[config.mk]
export PLATFORM = asap7
export DESIGN_NAME = mem_arbiter
export DESIGN_NICKNAME = d
export VERILOG_FILES = /design/src/rtl/mem_arb_pkg.sv /design/src/rtl/mem_arbiter.sv
export SDC_FILE = /design/constraint.sdc
export NUM_CORES = 1
export LEC_CHECK = 0
export CAP_MARGIN = 10
export CORE_AREA = 1 1 18 14.8
export CORNER = BC
export DETAILED_ROUTE_END_ITERATION = 6
export DIE_AREA = 0 0 19 15.8
export DONT_BUFFER_PORTS = 1
export GPL_TIMING_DRIVEN = 1
export HOLD_SLACK_MARGIN = 8.0
export SYNTH_ARGS = -nofsm -noshare
export SYNTH_HDL_FRONTEND = slang
export SYNTH_SLANG_ARGS = --single-unit
[constraint.sdc]
# times in ps, capacitances in fF
create_clock -name clk -period 190 [get_ports clk]
set_input_delay 38 -clock clk [delete_from_list [all_inputs] [get_ports clk]]
set_output_delay 38 -clock clk [all_outputs]
set_load 2 [all_outputs]
[src/rtl/mem_arb_pkg.sv]
// Shared types for the single-port memory arbiter: FSM states and transaction owner.
package mem_arb_pkg;

  typedef enum logic [1:0] {
    IDLE = 2'd0,
    REQ  = 2'd1,
    RSP  = 2'd2
  } state_t;

  typedef enum logic {
    OWN_IF = 1'b0,
    OWN_D  = 1'b1
  } owner_t;

endpackage

[src/rtl/mem_arbiter.sv]
// Arbitrates a fetch port and a data port onto one memory port, one transaction in flight.
// Optional fetch starvation guard enabled by defining MEM_ARB_STARVE_GUARD_EN.
module mem_arbiter
  import mem_arb_pkg::*;
#(
  parameter int ADDR_W     = 32,
  parameter int DATA_W     = 32,
  parameter int STARVE_MAX = 4
) (
  input  logic                clk,
  input  logic                rst_n,
  input  logic                if_req,
  input  logic [ADDR_W-1:0]   if_addr,
  output logic                if_rvalid,
  output logic [DATA_W-1:0]   if_rdata,
  input  logic                d_req,
  input  logic                d_we,
  input  logic [ADDR_W-1:0]   d_addr,
  input  logic [DATA_W-1:0]   d_wdata,
  input  logic [DATA_W/8-1:0] d_wstrb,
  output logic                d_rvalid,
  output logic [DATA_W-1:0]   d_rdata,
  output logic                m_req,
  output logic                m_we,
  output logic [ADDR_W-1:0]   m_addr,
  output logic [DATA_W-1:0]   m_wdata,
  output logic [DATA_W/8-1:0] m_wstrb,
  input  logic                m_gnt,
  input  logic                m_rvalid,
  input  logic [DATA_W-1:0]   m_rdata,
  output logic                busy
);

  state_t            state;
  owner_t            owner;
  logic [DATA_W-1:0] if_rdata_q;
  logic [DATA_W-1:0] d_rdata_q;
  logic              pick_d;
  logic              rsp_done;

`ifdef MEM_ARB_STARVE_GUARD_EN
  localparam int CNT_W = (STARVE_MAX < 1) ? 1 : $clog2(STARVE_MAX + 1);
  logic [CNT_W-1:0] starve_cnt;

  // Once the data side has won STARVE_MAX times over a waiting fetch, the fetch wins.
  assign pick_d = d_req && !(if_req && (starve_cnt == CNT_W'(STARVE_MAX)));

  always_ff @(posedge clk or negedge rst_n) begin
    if (!rst_n) begin
      starve_cnt <= '0;
    end else if (state == IDLE && (if_req || d_req)) begin
      if (!pick_d)
        starve_cnt <= '0;
      else if (if_req)
        starve_cnt <= starve_cnt + CNT_W'(1);
    end
  end
`else
  assign pick_d = d_req;
`endif

  always_ff @(posedge clk or negedge rst_n) begin
    if (!rst_n) begin
      state      <= IDLE;
      owner      <= OWN_IF;
      m_we       <= 1'b0;
      m_addr     <= '0;
      m_wdata    <= '0;
      m_wstrb    <= '0;
      if_rdata_q <= '0;
      d_rdata_q  <= '0;
    end else begin
      case (state)
        IDLE: begin
          if (if_req || d_req) begin
            state <= REQ;
            if (pick_d) begin
              owner   <= OWN_D;
              m_we    <= d_we;
              m_addr  <= d_addr;
              m_wdata <= d_wdata;
              m_wstrb <= d_wstrb;
            end else begin
              owner   <= OWN_IF;
              m_we    <= 1'b0;
              m_addr  <= if_addr;
              m_wdata <= '0;
              m_wstrb <= '0;
            end
          end
        end
        // An m_rvalid arriving together with m_gnt is not a response yet.
        REQ: if (m_gnt) state <= RSP;
        RSP: begin
          if (m_rvalid) begin
            state <= IDLE;
            if (owner == OWN_D) d_rdata_q  <= m_rdata;
            else                if_rdata_q <= m_rdata;
          end
        end
        default: state <= IDLE;
      endcase
    end
  end

  assign m_req     = (state == REQ);
  assign busy      = (state != IDLE);
  assign rsp_done  = (state == RSP) && m_rvalid;
  assign if_rvalid = rsp_done && (owner == OWN_IF);
  assign d_rvalid  = rsp_done && (owner == OWN_D);
  // Owner sees memory data in the response cycle; the other port keeps its last value.
  assign if_rdata  = if_rvalid ? m_rdata : if_rdata_q;
  assign d_rdata   = d_rvalid  ? m_rdata : d_rdata_q;

endmodule

==> results.sh, run 1 <==
export IMPL_run_status="finished with violations"
export IMPL_violations="negative setup slack"
export IMPL_worst_path_clk_slew_ps=13
export IMPL_first_global_vias=6998
export IMPL_timing_final_hold_violations=0
export IMPL_clock_tree_from_tritoncts="built"
export IMPL_clock_tree_buffer_depth=2
export IMPL_rows=50
export IMPL_regToRegEndpoint="m_addr[19]"
export IMPL_antenna_cells_inserted=0
export IMPL_cts_made_buffers=17
export IMPL_finish_utilization_pct=59.0
export IMPL_setup_violations_final=109
export IMPL_grt_max_degree=134
export IMPL_grt_util_m4_pct=6.61
export IMPL_grt_m3_usage_pct=18.3
export IMPL_worst_setup_path_end_kind="output pin"
export IMPL_hpwl_um=1590
export IMPL_routed_wire_length_per_instance_um=2.30
export IMPL_worst_pin_slew_ps=266
export IMPL_vdd_drop_max_v=0.0104
export IMPL_dieWidth_um=19
export IMPL_dpl_instance_area_um2=97.8
export IMPL_cap_viol_max_count=0
export IMPL_synthesis_area_per_instance_um2=0.144
export IMPL_period_minus_slack_ps=245
export IMPL_power_total_mw=5.93
export IMPL_grt_pass1_wl_um=3710
export IMPL_timing_slew_headroom_pct=16.7
export IMPL_gr_usage_all_layers_pct=9.77
export IMPL_worstSetupPathType="reg2out"
export IMPL_vias=8414
export IMPL_layout_drive_gt1_share_pct=46.2
export IMPL_timing_setup_tns_ps=-3580
export IMPL_power_density_cell_area_nw_per_um2=43900
export IMPL_timing_final_crit_share_pct=129
export IMPL_slew_violations=0
export IMPL_worst_slack_ps=-55.3
export IMPL_yosysWarningCount=1
export IMPL_grt_util_m2_pct=19.8
export IMPL_route_detailed_drc=0
export IMPL_area_delta_synth_final_pct=48.7
export IMPL_layout_cells_most_common_list="BUFx2_ASAP7_75t_R, INVx1_ASAP7_75t_R, DFFASRHQNx1_ASAP7_75t_R, TIEHIx1_ASAP7_75t_R, AO21x2_ASAP7_75t_R"
export IMPL_dr_wl_m3_um=1370
export IMPL_gr_max_usage_layer="M2"
export IMPL_crit_reg2reg_launch="state[1]"
export IMPL_critPathLaunchType="register"
export IMPL_setup_reg_to_reg_worst_slack_ps=-8
export IMPL_grt_setup_unrepaired="yes"
export IMPL_drt_pre_antenna_iters=4
export IMPL_crit_fanout=32
export IMPL_clk_root_buffer_cell="BUFx4_ASAP7_75t_R"
export IMPL_globalRouteOverflowTotal=0
export IMPL_synth_seq_area_share_pct=56.8
export IMPL_gpl_final_weighted_congestion=0.589
export IMPL_core_area_um2=229
export IMPL_clock_skew_final_ps=2.70
export IMPL_final_fill_count=1023
export IMPL_p_leak_nw=66.4
export IMPL_numClockSinks=136
export IMPL_m2_length_um=837
export IMPL_synthCells=632
export IMPL_antenna_violating_nets_post_route=0
export IMPL_port_buffer_count=0
export IMPL_timing_critical_path_required_ps=152
export IMPL_start_util_pct=39.6
export IMPL_finalHoldWorstSlack_ps=10.5
export IMPL_number_of_primary_i_o_pins=276
export IMPL_postRouteWirelength_um=2860
export IMPL_route_detailed_vias_per_inst=6.77
export IMPL_clock_latency_ps=60
export IMPL_synth_seq_cells=136
export IMPL_mappedNetlistArea_um2=90.7
export IMPL_finish_net_count=1269
export IMPL_mostFrequentLayoutCell="BUFx2_ASAP7_75t_R"
export IMPL_worst_endpoint_arrival_ps=207
export IMPL_total_die_area_um2=300
export IMPL_ff2ff_path_depth=6
export IMPL_h_tree_depth=4
export IMPL_die_height_um=15.8
export IMPL_post_synth_num_cell_types=19
export IMPL_max_freq_mhz=4080
export IMPL_hp_class="in2async"
export IMPL_drtIter0Drc=238
export IMPL_stdcell_area_um2=135
export IMPL_m4RoutedLength_um=471
[cell type report]
cell class	count	area (µm²)	area share (%)
Inverter	173	7.61	5.64
Tap cell	100	2.92	2.16
Timing Repair Buffer	391	32.8	24.3
Sequential cell	136	51.6	38.2
Clock buffer	24	4.62	3.42
Clock inverter	8	0.685	0.508
Multi-Input combinational cell	275	28.8	21.3
Tie cell	136	5.95	4.41
[cell families (layout without fill, tap and decap cells)]
family | count (synthesis) | after routing | synth area share, %
other cells | 1 | 136 | 0.0482
flops | 136 | 136 | 56.8
simple gates | 103 | 105 | 10.6
compound gates | 170 | 170 | 19.7
buf+inv | 222 | 596 | 12.8
[worst max-delay path, stage by stage, from the launching register on]
cell and delay [ps]:
DFFASRHQNx1_ASAP7_75t_R 44, BUFx3_ASAP7_75t_R 18, BUFx6f_ASAP7_75t_R 17, AND4x1_ASAP7_75t_R 31, AO21x2_ASAP7_75t_R 17
[cells in the mapped netlist, drive strengths merged]
cell       count  share of area [%]
TIEHI          1              0.048
AOI21         32                4.1
INV          173                8.3
OA211         33                4.2
NAND2         33                3.2
AO21          66                6.4
BUF           49                4.5
OR4            1               0.11
OAI21          1               0.13
DFFASRHQN    136                 57
AND2           3               0.35
AND4          32                3.6
AND3          33                3.2
NOR2           1               0.16
AO32          38                4.9
[worst max path at each step]
stage                        start  slack, ps      endpoint  depth (start not counted)
after floorplan           state[0]          5   d_rdata[10]                          5
after global placement       owner          7   if_rdata[6]                          4
after detailed placement     owner          7   if_rdata[7]                          4
after CTS                 state[0]        -53  if_rdata[19]                          4
after global routing      state[0]        -63  if_rdata[15]                          4
final                        owner        -55  if_rdata[27]                          4
[flip-flops by register name, summed over array words and instances, names as in the netlist]
signal      cells
d_rdata_q      32
if_rdata_q     32
m_wdata        32
m_addr         32
owner           1
m_wstrb         4
state           2
m_we            1
[layer usage]
metal,part of all wire [%],vias up
M7,0.070,-
M6,0.035,2
M5,5.9,3
M4,16,195
M3,48,903
M2,29,4387
M1,-,2924
[power breakdown]
| group | leakage, nW | total (mW) | internal, mW | switching [mW] |
|---|---|---|---|---|
| clock | 4.87 | 1.16 | 0.698 | 0.457 |
| sequential | 15.5 | 2.00 | 1.76 | 0.234 |
| combinational | 46.0 | 2.78 | 1.29 | 1.48 |
| total | 66.4 | 5.93 | 3.75 | 2.17 |
[metrics by stage]
step           worst slack, ps  instances
5_1_grt                  -62.7       1243
4_1_cts                  -53.4       1050
2_1_floorplan             4.84        767
6_report                 -55.3       1243
3_5_place_dp              6.99        834
3_3_place_gp              7.39        834
[repair_timing]
action	CTS	global route
setup buffers	6	11
endpoints found under the setup margin	68	138
gates cloned	3	14
pin swaps	15	29
hold endpoints to repair	272	96
hold buffers	176	169
Power figures use the tool's default switching activity.
==> run 2, diff against run 1 <==
--- a/config.mk
+++ b/config.mk
@@ -6,6 +6,8 @@
 export NUM_CORES = 1
 export LEC_CHECK = 0
 export CAP_MARGIN = 10
+export CELL_PAD_IN_SITES_DETAIL_PLACEMENT = 1
+export CELL_PAD_IN_SITES_GLOBAL_PLACEMENT = 1
 export CORE_AREA = 1 1 18 14.8
 export CORNER = BC
 export DETAILED_ROUTE_END_ITERATION = 6
@@ -13,6 +15,7 @@
 export DONT_BUFFER_PORTS = 1
 export GPL_TIMING_DRIVEN = 1
 export HOLD_SLACK_MARGIN = 8.0
+export PLACE_DENSITY_LB_ADDON = 0.1
 export SYNTH_ARGS = -nofsm -noshare
 export SYNTH_HDL_FRONTEND = slang
 export SYNTH_SLANG_ARGS = --single-unit
==> run 2 against run 1 <==
Net effect:
- the run ends with max-slew violations, negative setup slack unresolved
- critical path depth unchanged
- global-route usage increased by 0.86 points
- clock-buffer cell count decreased by 5
- clock power about the same
- total power decreased by 1.8%
- non-clock buffer count increased by 4
- clock skew increased by 2.8 ps
- first-iteration DRC count decreased by 5.0%
- routed wire length increased by 10%
==> results.sh, run 2 (synthesis results as in run 1) <==
export IMPL_timing_final_hold_violations=0
export IMPL_violations="max-slew violations, negative setup slack"
export IMPL_routed_wire_length_per_instance_um=2.52
export IMPL_max_freq_mhz=4070
export IMPL_antenna_cells_inserted=0
export IMPL_clock_skew_final_ps=5.45
export IMPL_route_detailed_drc=0
export IMPL_crit_fanout=36
export IMPL_globalRouteOverflowTotal=0
export IMPL_rows=50
export IMPL_finish_net_count=1276
export IMPL_m4RoutedLength_um=452
export IMPL_drtIter0Drc=226
export IMPL_gr_usage_all_layers_pct=10.6
export IMPL_crit_reg2reg_launch="state[1]"
export IMPL_layout_cells_most_common_list="BUFx2_ASAP7_75t_R, INVx1_ASAP7_75t_R, DFFASRHQNx1_ASAP7_75t_R, TIEHIx1_ASAP7_75t_R, AO21x2_ASAP7_75t_R"
export IMPL_drt_pre_antenna_iters=4
export IMPL_timing_slew_headroom_pct=-11.2
export IMPL_stdcell_area_um2=135
export IMPL_cts_made_buffers=17
export IMPL_cap_viol_max_count=0
export IMPL_hpwl_um=1690
export IMPL_route_detailed_vias_per_inst=6.81
export IMPL_number_of_primary_i_o_pins=276
export IMPL_worst_path_clk_slew_ps=15
export IMPL_h_tree_depth=4
export IMPL_worst_endpoint_arrival_ps=208
export IMPL_worst_setup_path_end_kind="output pin"
export IMPL_die_height_um=15.8
export IMPL_critPathTopFamily="flip-flops"
export IMPL_clk_root_buffer_cell="BUFx4_ASAP7_75t_R"
export IMPL_area_delta_synth_final_pct=48.5
export IMPL_worst_pin_slew_ps=356
export IMPL_total_die_area_um2=300
export IMPL_dieWidth_um=19
export IMPL_first_global_vias=7250
export IMPL_clock_tree_buffer_depth=2
export IMPL_m2_length_um=965
export IMPL_layout_drive_gt1_share_pct=45.6
export IMPL_grt_pass1_wl_um=3970
export IMPL_hp_class="in2async"
export IMPL_timing_critical_path_from="state[0]"
export IMPL_gpl_final_weighted_congestion=0.577
export IMPL_worst_path_largest_cell_delay_ps=47
export IMPL_crit_path_cell_trace="AND2x2, BUFx10, AND4x1, AO21x2"
export IMPL_vias=8512
export IMPL_numClockSinks=136
export IMPL_setup_reg_to_reg_worst_slack_ps=-23
export IMPL_critical_path_buf_inv_count=1
export IMPL_final_fill_count=1689
export IMPL_grt_max_degree=136
export IMPL_run_status="finished with violations"
export IMPL_power_total_mw=5.82
export IMPL_timing_final_crit_share_pct=129
export IMPL_dpl_instance_area_um2=97.6
export IMPL_regToRegEndpoint="m_wdata[28]"
export IMPL_worstSetupPathType="reg2out"
export IMPL_cp_slowest_cell="DFFASRHQNx1_ASAP7_75t_R"
export IMPL_antenna_violating_nets_post_route=0
export IMPL_power_density_cell_area_nw_per_um2=43200
export IMPL_setup_violations_final=139
export IMPL_worst_slack_ps=-55.6
export IMPL_period_minus_slack_ps=246
export IMPL_clock_tree_from_tritoncts="built"
export IMPL_postRouteWirelength_um=3150
export IMPL_p_leak_nw=63.9
export IMPL_core_area_um2=229
export IMPL_dr_wl_m3_um=1580
export IMPL_start_util_pct=39.6
export IMPL_timing_critical_path_required_ps=152
export IMPL_mostFrequentLayoutCell="BUFx2_ASAP7_75t_R"
export IMPL_vdd_drop_max_v=0.0100
export IMPL_grt_setup_unrepaired="yes"
export IMPL_ff2ff_path_depth=10
export IMPL_critPathLaunchType="register"
export IMPL_slew_violations=38
export IMPL_port_buffer_count=0
export IMPL_finish_utilization_pct=58.9
export IMPL_clock_latency_ps=63
-- run 2: what timing repair did --
item,in CTS,in global routing
setup endpoints to repair,99,131
pin swaps,34,9
cloned,5,10
hold buffers,178,173
endpoints found under the hold margin,272,99
setup buffers,7,11
-- run 2: cell type report --
| class | instances | area [µm²] | area share (%) |
|---|---|---|---|
| Sequential cell | 136 | 51.6 | 38.3 |
| Timing Repair Buffer | 395 | 31.8 | 23.6 |
| Multi-Input combinational cell | 278 | 28.9 | 21.4 |
| Inverter | 173 | 7.64 | 5.67 |
| Tie cell | 136 | 5.95 | 4.42 |
| Clock buffer | 19 | 3.83 | 2.85 |
| Tap cell | 100 | 2.92 | 2.16 |
| Clock inverter | 13 | 2.14 | 1.59 |
-- run 2: worst min-delay path, cell delays in order --
cell and delay (ps):
BUFx2_ASAP7_75t_R 10, BUFx2_ASAP7_75t_R 12, BUFx8_ASAP7_75t_R 26
-- run 2: metal layers --
metal | part of all wire (%) | track usage, % | vias up
M4 | 14 | 6.66 | 169
M5 | 4.9 | 3.83 | 2
M3 | 50 | 21.1 | 782
M6 | 0 | 0 | 0
M2 | 31 | 20.9 | 4609
M1 | - | - | 2950
M7 | 0 | 0 | -
-- run 2: worst max path at each step --
stage,slack [ps],depth (start not counted),to
2_1_floorplan,5,5,d_rdata[10]
4_1_cts,-51,4,if_rdata[20]
5_1_grt,-62,4,if_rdata[7]
3_3_place_gp,-7,4,m_addr[9]
6_report,-56,4,if_rdata[7]
3_5_place_dp,-10,4,m_addr[20]
-- run 2: power breakdown --
part | switching, mW | internal (mW)
clock network | 0.519 | 0.620
logic | 1.49 | 1.20
registers | 0.234 | 1.76
total | 2.24 | 3.58
-- run 2: through the flow --
stage          cells  hold slack [ps]  setup WS [ps]  TNS, ps
2_1_floorplan    767             21.1           4.84        0
3_3_place_gp     835             29.0          -7.17     -187
3_5_place_dp     835             29.1          -9.97     -263
4_1_cts         1057            -18.3          -51.1    -3232
5_1_grt         1250             7.15          -62.3    -5428
6_report        1250             5.42          -55.6    -4540
==> run 3, diff against run 2 <==
--- a/config.mk
+++ b/config.mk
@@ -15,7 +15,7 @@
 export DONT_BUFFER_PORTS = 1
 export GPL_TIMING_DRIVEN = 1
 export HOLD_SLACK_MARGIN = 8.0
-export PLACE_DENSITY_LB_ADDON = 0.1
+export PLACE_DENSITY = 0.65
 export SYNTH_ARGS = -nofsm -noshare
 export SYNTH_HDL_FRONTEND = slang
 export SYNTH_SLANG_ARGS = --single-unit
==> run 3 against run 2 <==
Net effect:
- sequential power barely moved
- total power rose by 3.3%
- final cell count rose by 0.64%
- sequential share of layout area fell by 0.35 points
- worst setup slack got worse by 1.4 ps
- critical endpoint is now if_rdata[25]
- the flow finishes with violations (negative setup slack)
- utilization rose by 0.54 points
- global-route usage rose by 0.051 points
- register-to-register slack improved by 9 ps
- first-iteration DRC count rose by 11%
- flip-flop and latch count did not move
- largest cell class unchanged
- routed wire length rose by 8.2%
- clock-buffer cell count rose by 9
==> results.sh, run 3 (synthesis results as in run 1) <==
export IMPL_cp_slowest_cell="DFFASRHQNx1_ASAP7_75t_R"
export IMPL_layout_cells_most_common_list="BUFx2_ASAP7_75t_R, INVx1_ASAP7_75t_R, DFFASRHQNx1_ASAP7_75t_R, TIEHIx1_ASAP7_75t_R, AO21x2_ASAP7_75t_R"
export IMPL_drt_pre_antenna_iters=4
export IMPL_dieWidth_um=19
export IMPL_drtIter0Drc=250
export IMPL_clock_skew_final_ps=3.18
export IMPL_worst_slack_ps=-57.0
export IMPL_crit_reg2reg_launch="state[1]"
export IMPL_postRouteWirelength_um=3410
export IMPL_die_height_um=15.8
export IMPL_vdd_drop_max_v=0.0107
export IMPL_ff2ff_path_depth=9
export IMPL_clk_root_buffer_cell="BUFx4_ASAP7_75t_R"
export IMPL_timing_critical_path_required_ps=152
export IMPL_routed_wire_length_per_instance_um=2.71
export IMPL_clock_tree_buffer_depth=2
export IMPL_grt_util_m4_pct=7.00
export IMPL_numClockSinks=136
export IMPL_grt_setup_unrepaired="yes"
export IMPL_grt_max_degree=131
export IMPL_critPathLaunchType="register"
export IMPL_setup_violations_final=138
export IMPL_route_detailed_vias_per_inst=6.89
export IMPL_finish_net_count=1284
export IMPL_max_freq_mhz=4050
export IMPL_clock_tree_from_tritoncts="built"
export IMPL_worst_path_largest_cell_delay_ps=43
export IMPL_grt_pass1_wl_um=3970
export IMPL_gr_usage_all_layers_pct=10.7
export IMPL_core_area_um2=229
export IMPL_grt_util_m2_pct=20.4
export IMPL_period_minus_slack_ps=247
export IMPL_vias=8672
export IMPL_final_fill_count=1716
export IMPL_timing_critical_path_from="owner"
export IMPL_h_tree_depth=4
export IMPL_port_buffer_count=0
export IMPL_worst_endpoint_arrival_ps=209
export IMPL_timing_final_crit_share_pct=130
export IMPL_power_total_mw=6.01
export IMPL_run_status="finished with violations"
export IMPL_worstSetupPathType="reg2out"
export IMPL_gpl_final_weighted_congestion=0.576
export IMPL_total_die_area_um2=300
export IMPL_gr_max_usage_layer="M3"
export IMPL_regToRegEndpoint="m_wdata[23]"
export IMPL_timing_final_hold_violations=0
export IMPL_ff_latch_area_um2=51.6
export IMPL_p_leak_nw=67.4
export IMPL_route_detailed_drc=0
export IMPL_antenna_violating_nets_post_route=0
export IMPL_globalRouteOverflowTotal=0
export IMPL_crit_path_cell_trace="BUFx3, BUFx6f, AND4x1, AO21x2"
export IMPL_worst_setup_path_end_kind="output pin"
export IMPL_worst_pin_slew_ps=273
export IMPL_timing_slew_headroom_pct=14.8
export IMPL_power_density_cell_area_nw_per_um2=44200
export IMPL_layout_drive_gt1_share_pct=46.9
export IMPL_area_delta_synth_final_pct=49.8
export IMPL_number_of_primary_i_o_pins=276
export IMPL_worst_path_clk_slew_ps=12
export IMPL_violations="negative setup slack"
export IMPL_multi_input_area_um2=28.6
export IMPL_mostFrequentLayoutCell="BUFx2_ASAP7_75t_R"
export IMPL_timing_setup_tns_ps=-4207
export IMPL_cap_viol_max_count=0
export IMPL_rows=50
export IMPL_cts_made_buffers=17
export IMPL_grt_m3_usage_pct=21.2
export IMPL_clock_latency_ps=62
export IMPL_antenna_cells_inserted=0
export IMPL_start_util_pct=39.6
export IMPL_dpl_instance_area_um2=98.0
export IMPL_place_worst_setup_slack_ps=6.28
export IMPL_first_global_vias=7266
export IMPL_hpwl_um=1710
export IMPL_hp_class="in2async"
export IMPL_stdcell_area_um2=136
export IMPL_crit_fanout=32
export IMPL_setup_reg_to_reg_worst_slack_ps=-14
export IMPL_slew_violations=0
export IMPL_finish_utilization_pct=59.4
run 3: repair_timing:
item / in CTS / in global routing
pin swaps: 49 / 34
setup endpoints to repair: 68 / 138
cloned: 5 / 18
hold buffers: 177 / 170
endpoints found under the hold margin: 272 / 93
setup buffers: 5 / 13
run 3: layer usage:
layer / share of wire [%] / vias to the layer above / routed length [µm]
M7: 0 / - / 0
M6: 0 / 0 / 0
M5: 5.6 / 0 / 191
M4: 15 / 185 / 525
M3: 49 / 895 / 1680
M2: 30 / 4638 / 1010
M1: - / 2954 / -
run 3: worst max path at each step:
stage / end / slack (ps) / cells past startpoint
after floorplan: d_rdata[10] / 5 / 5
after global placement: if_rdata[7] / 9 / 4
after detailed placement: if_rdata[3] / 6 / 4
after CTS: if_rdata[3] / -55 / 4
after global routing: if_rdata[10] / -63 / 4
final: if_rdata[25] / -57 / 4
run 3: worst max-delay path: cells and delay by family (launching register included):
kind	cells	cell delay, ps
flops	1	43
simple gates	1	32
compound gates	1	17
buf+inv	2	35
run 3: layout make-up:
type,count,area share [%]
clock buffer,28,3.68
inverter,173,5.65
sequential,136,37.9
multi-input combinational,274,21.1
tap,100,2.14
clock inverter,4,0.257
timing repair buffer,407,24.9
tie,136,4.37
run 3: power breakdown:
part / switching [mW] / total (mW) / internal [mW]
Clock: 0.444 / 1.17 / 0.723
Combinational: 1.56 / 2.84 / 1.28
Sequential: 0.244 / 2.01 / 1.76
Total: 2.25 / 6.01 / 3.77
run 3: metrics by stage:
stage | hold WS [ps] | cells
detailed placement | 29.0 | 839
global placement | 29.0 | 839
global route | 9.68 | 1258
finish | 6.39 | 1258
floorplan | 21.1 | 767
CTS | -14.2 | 1058
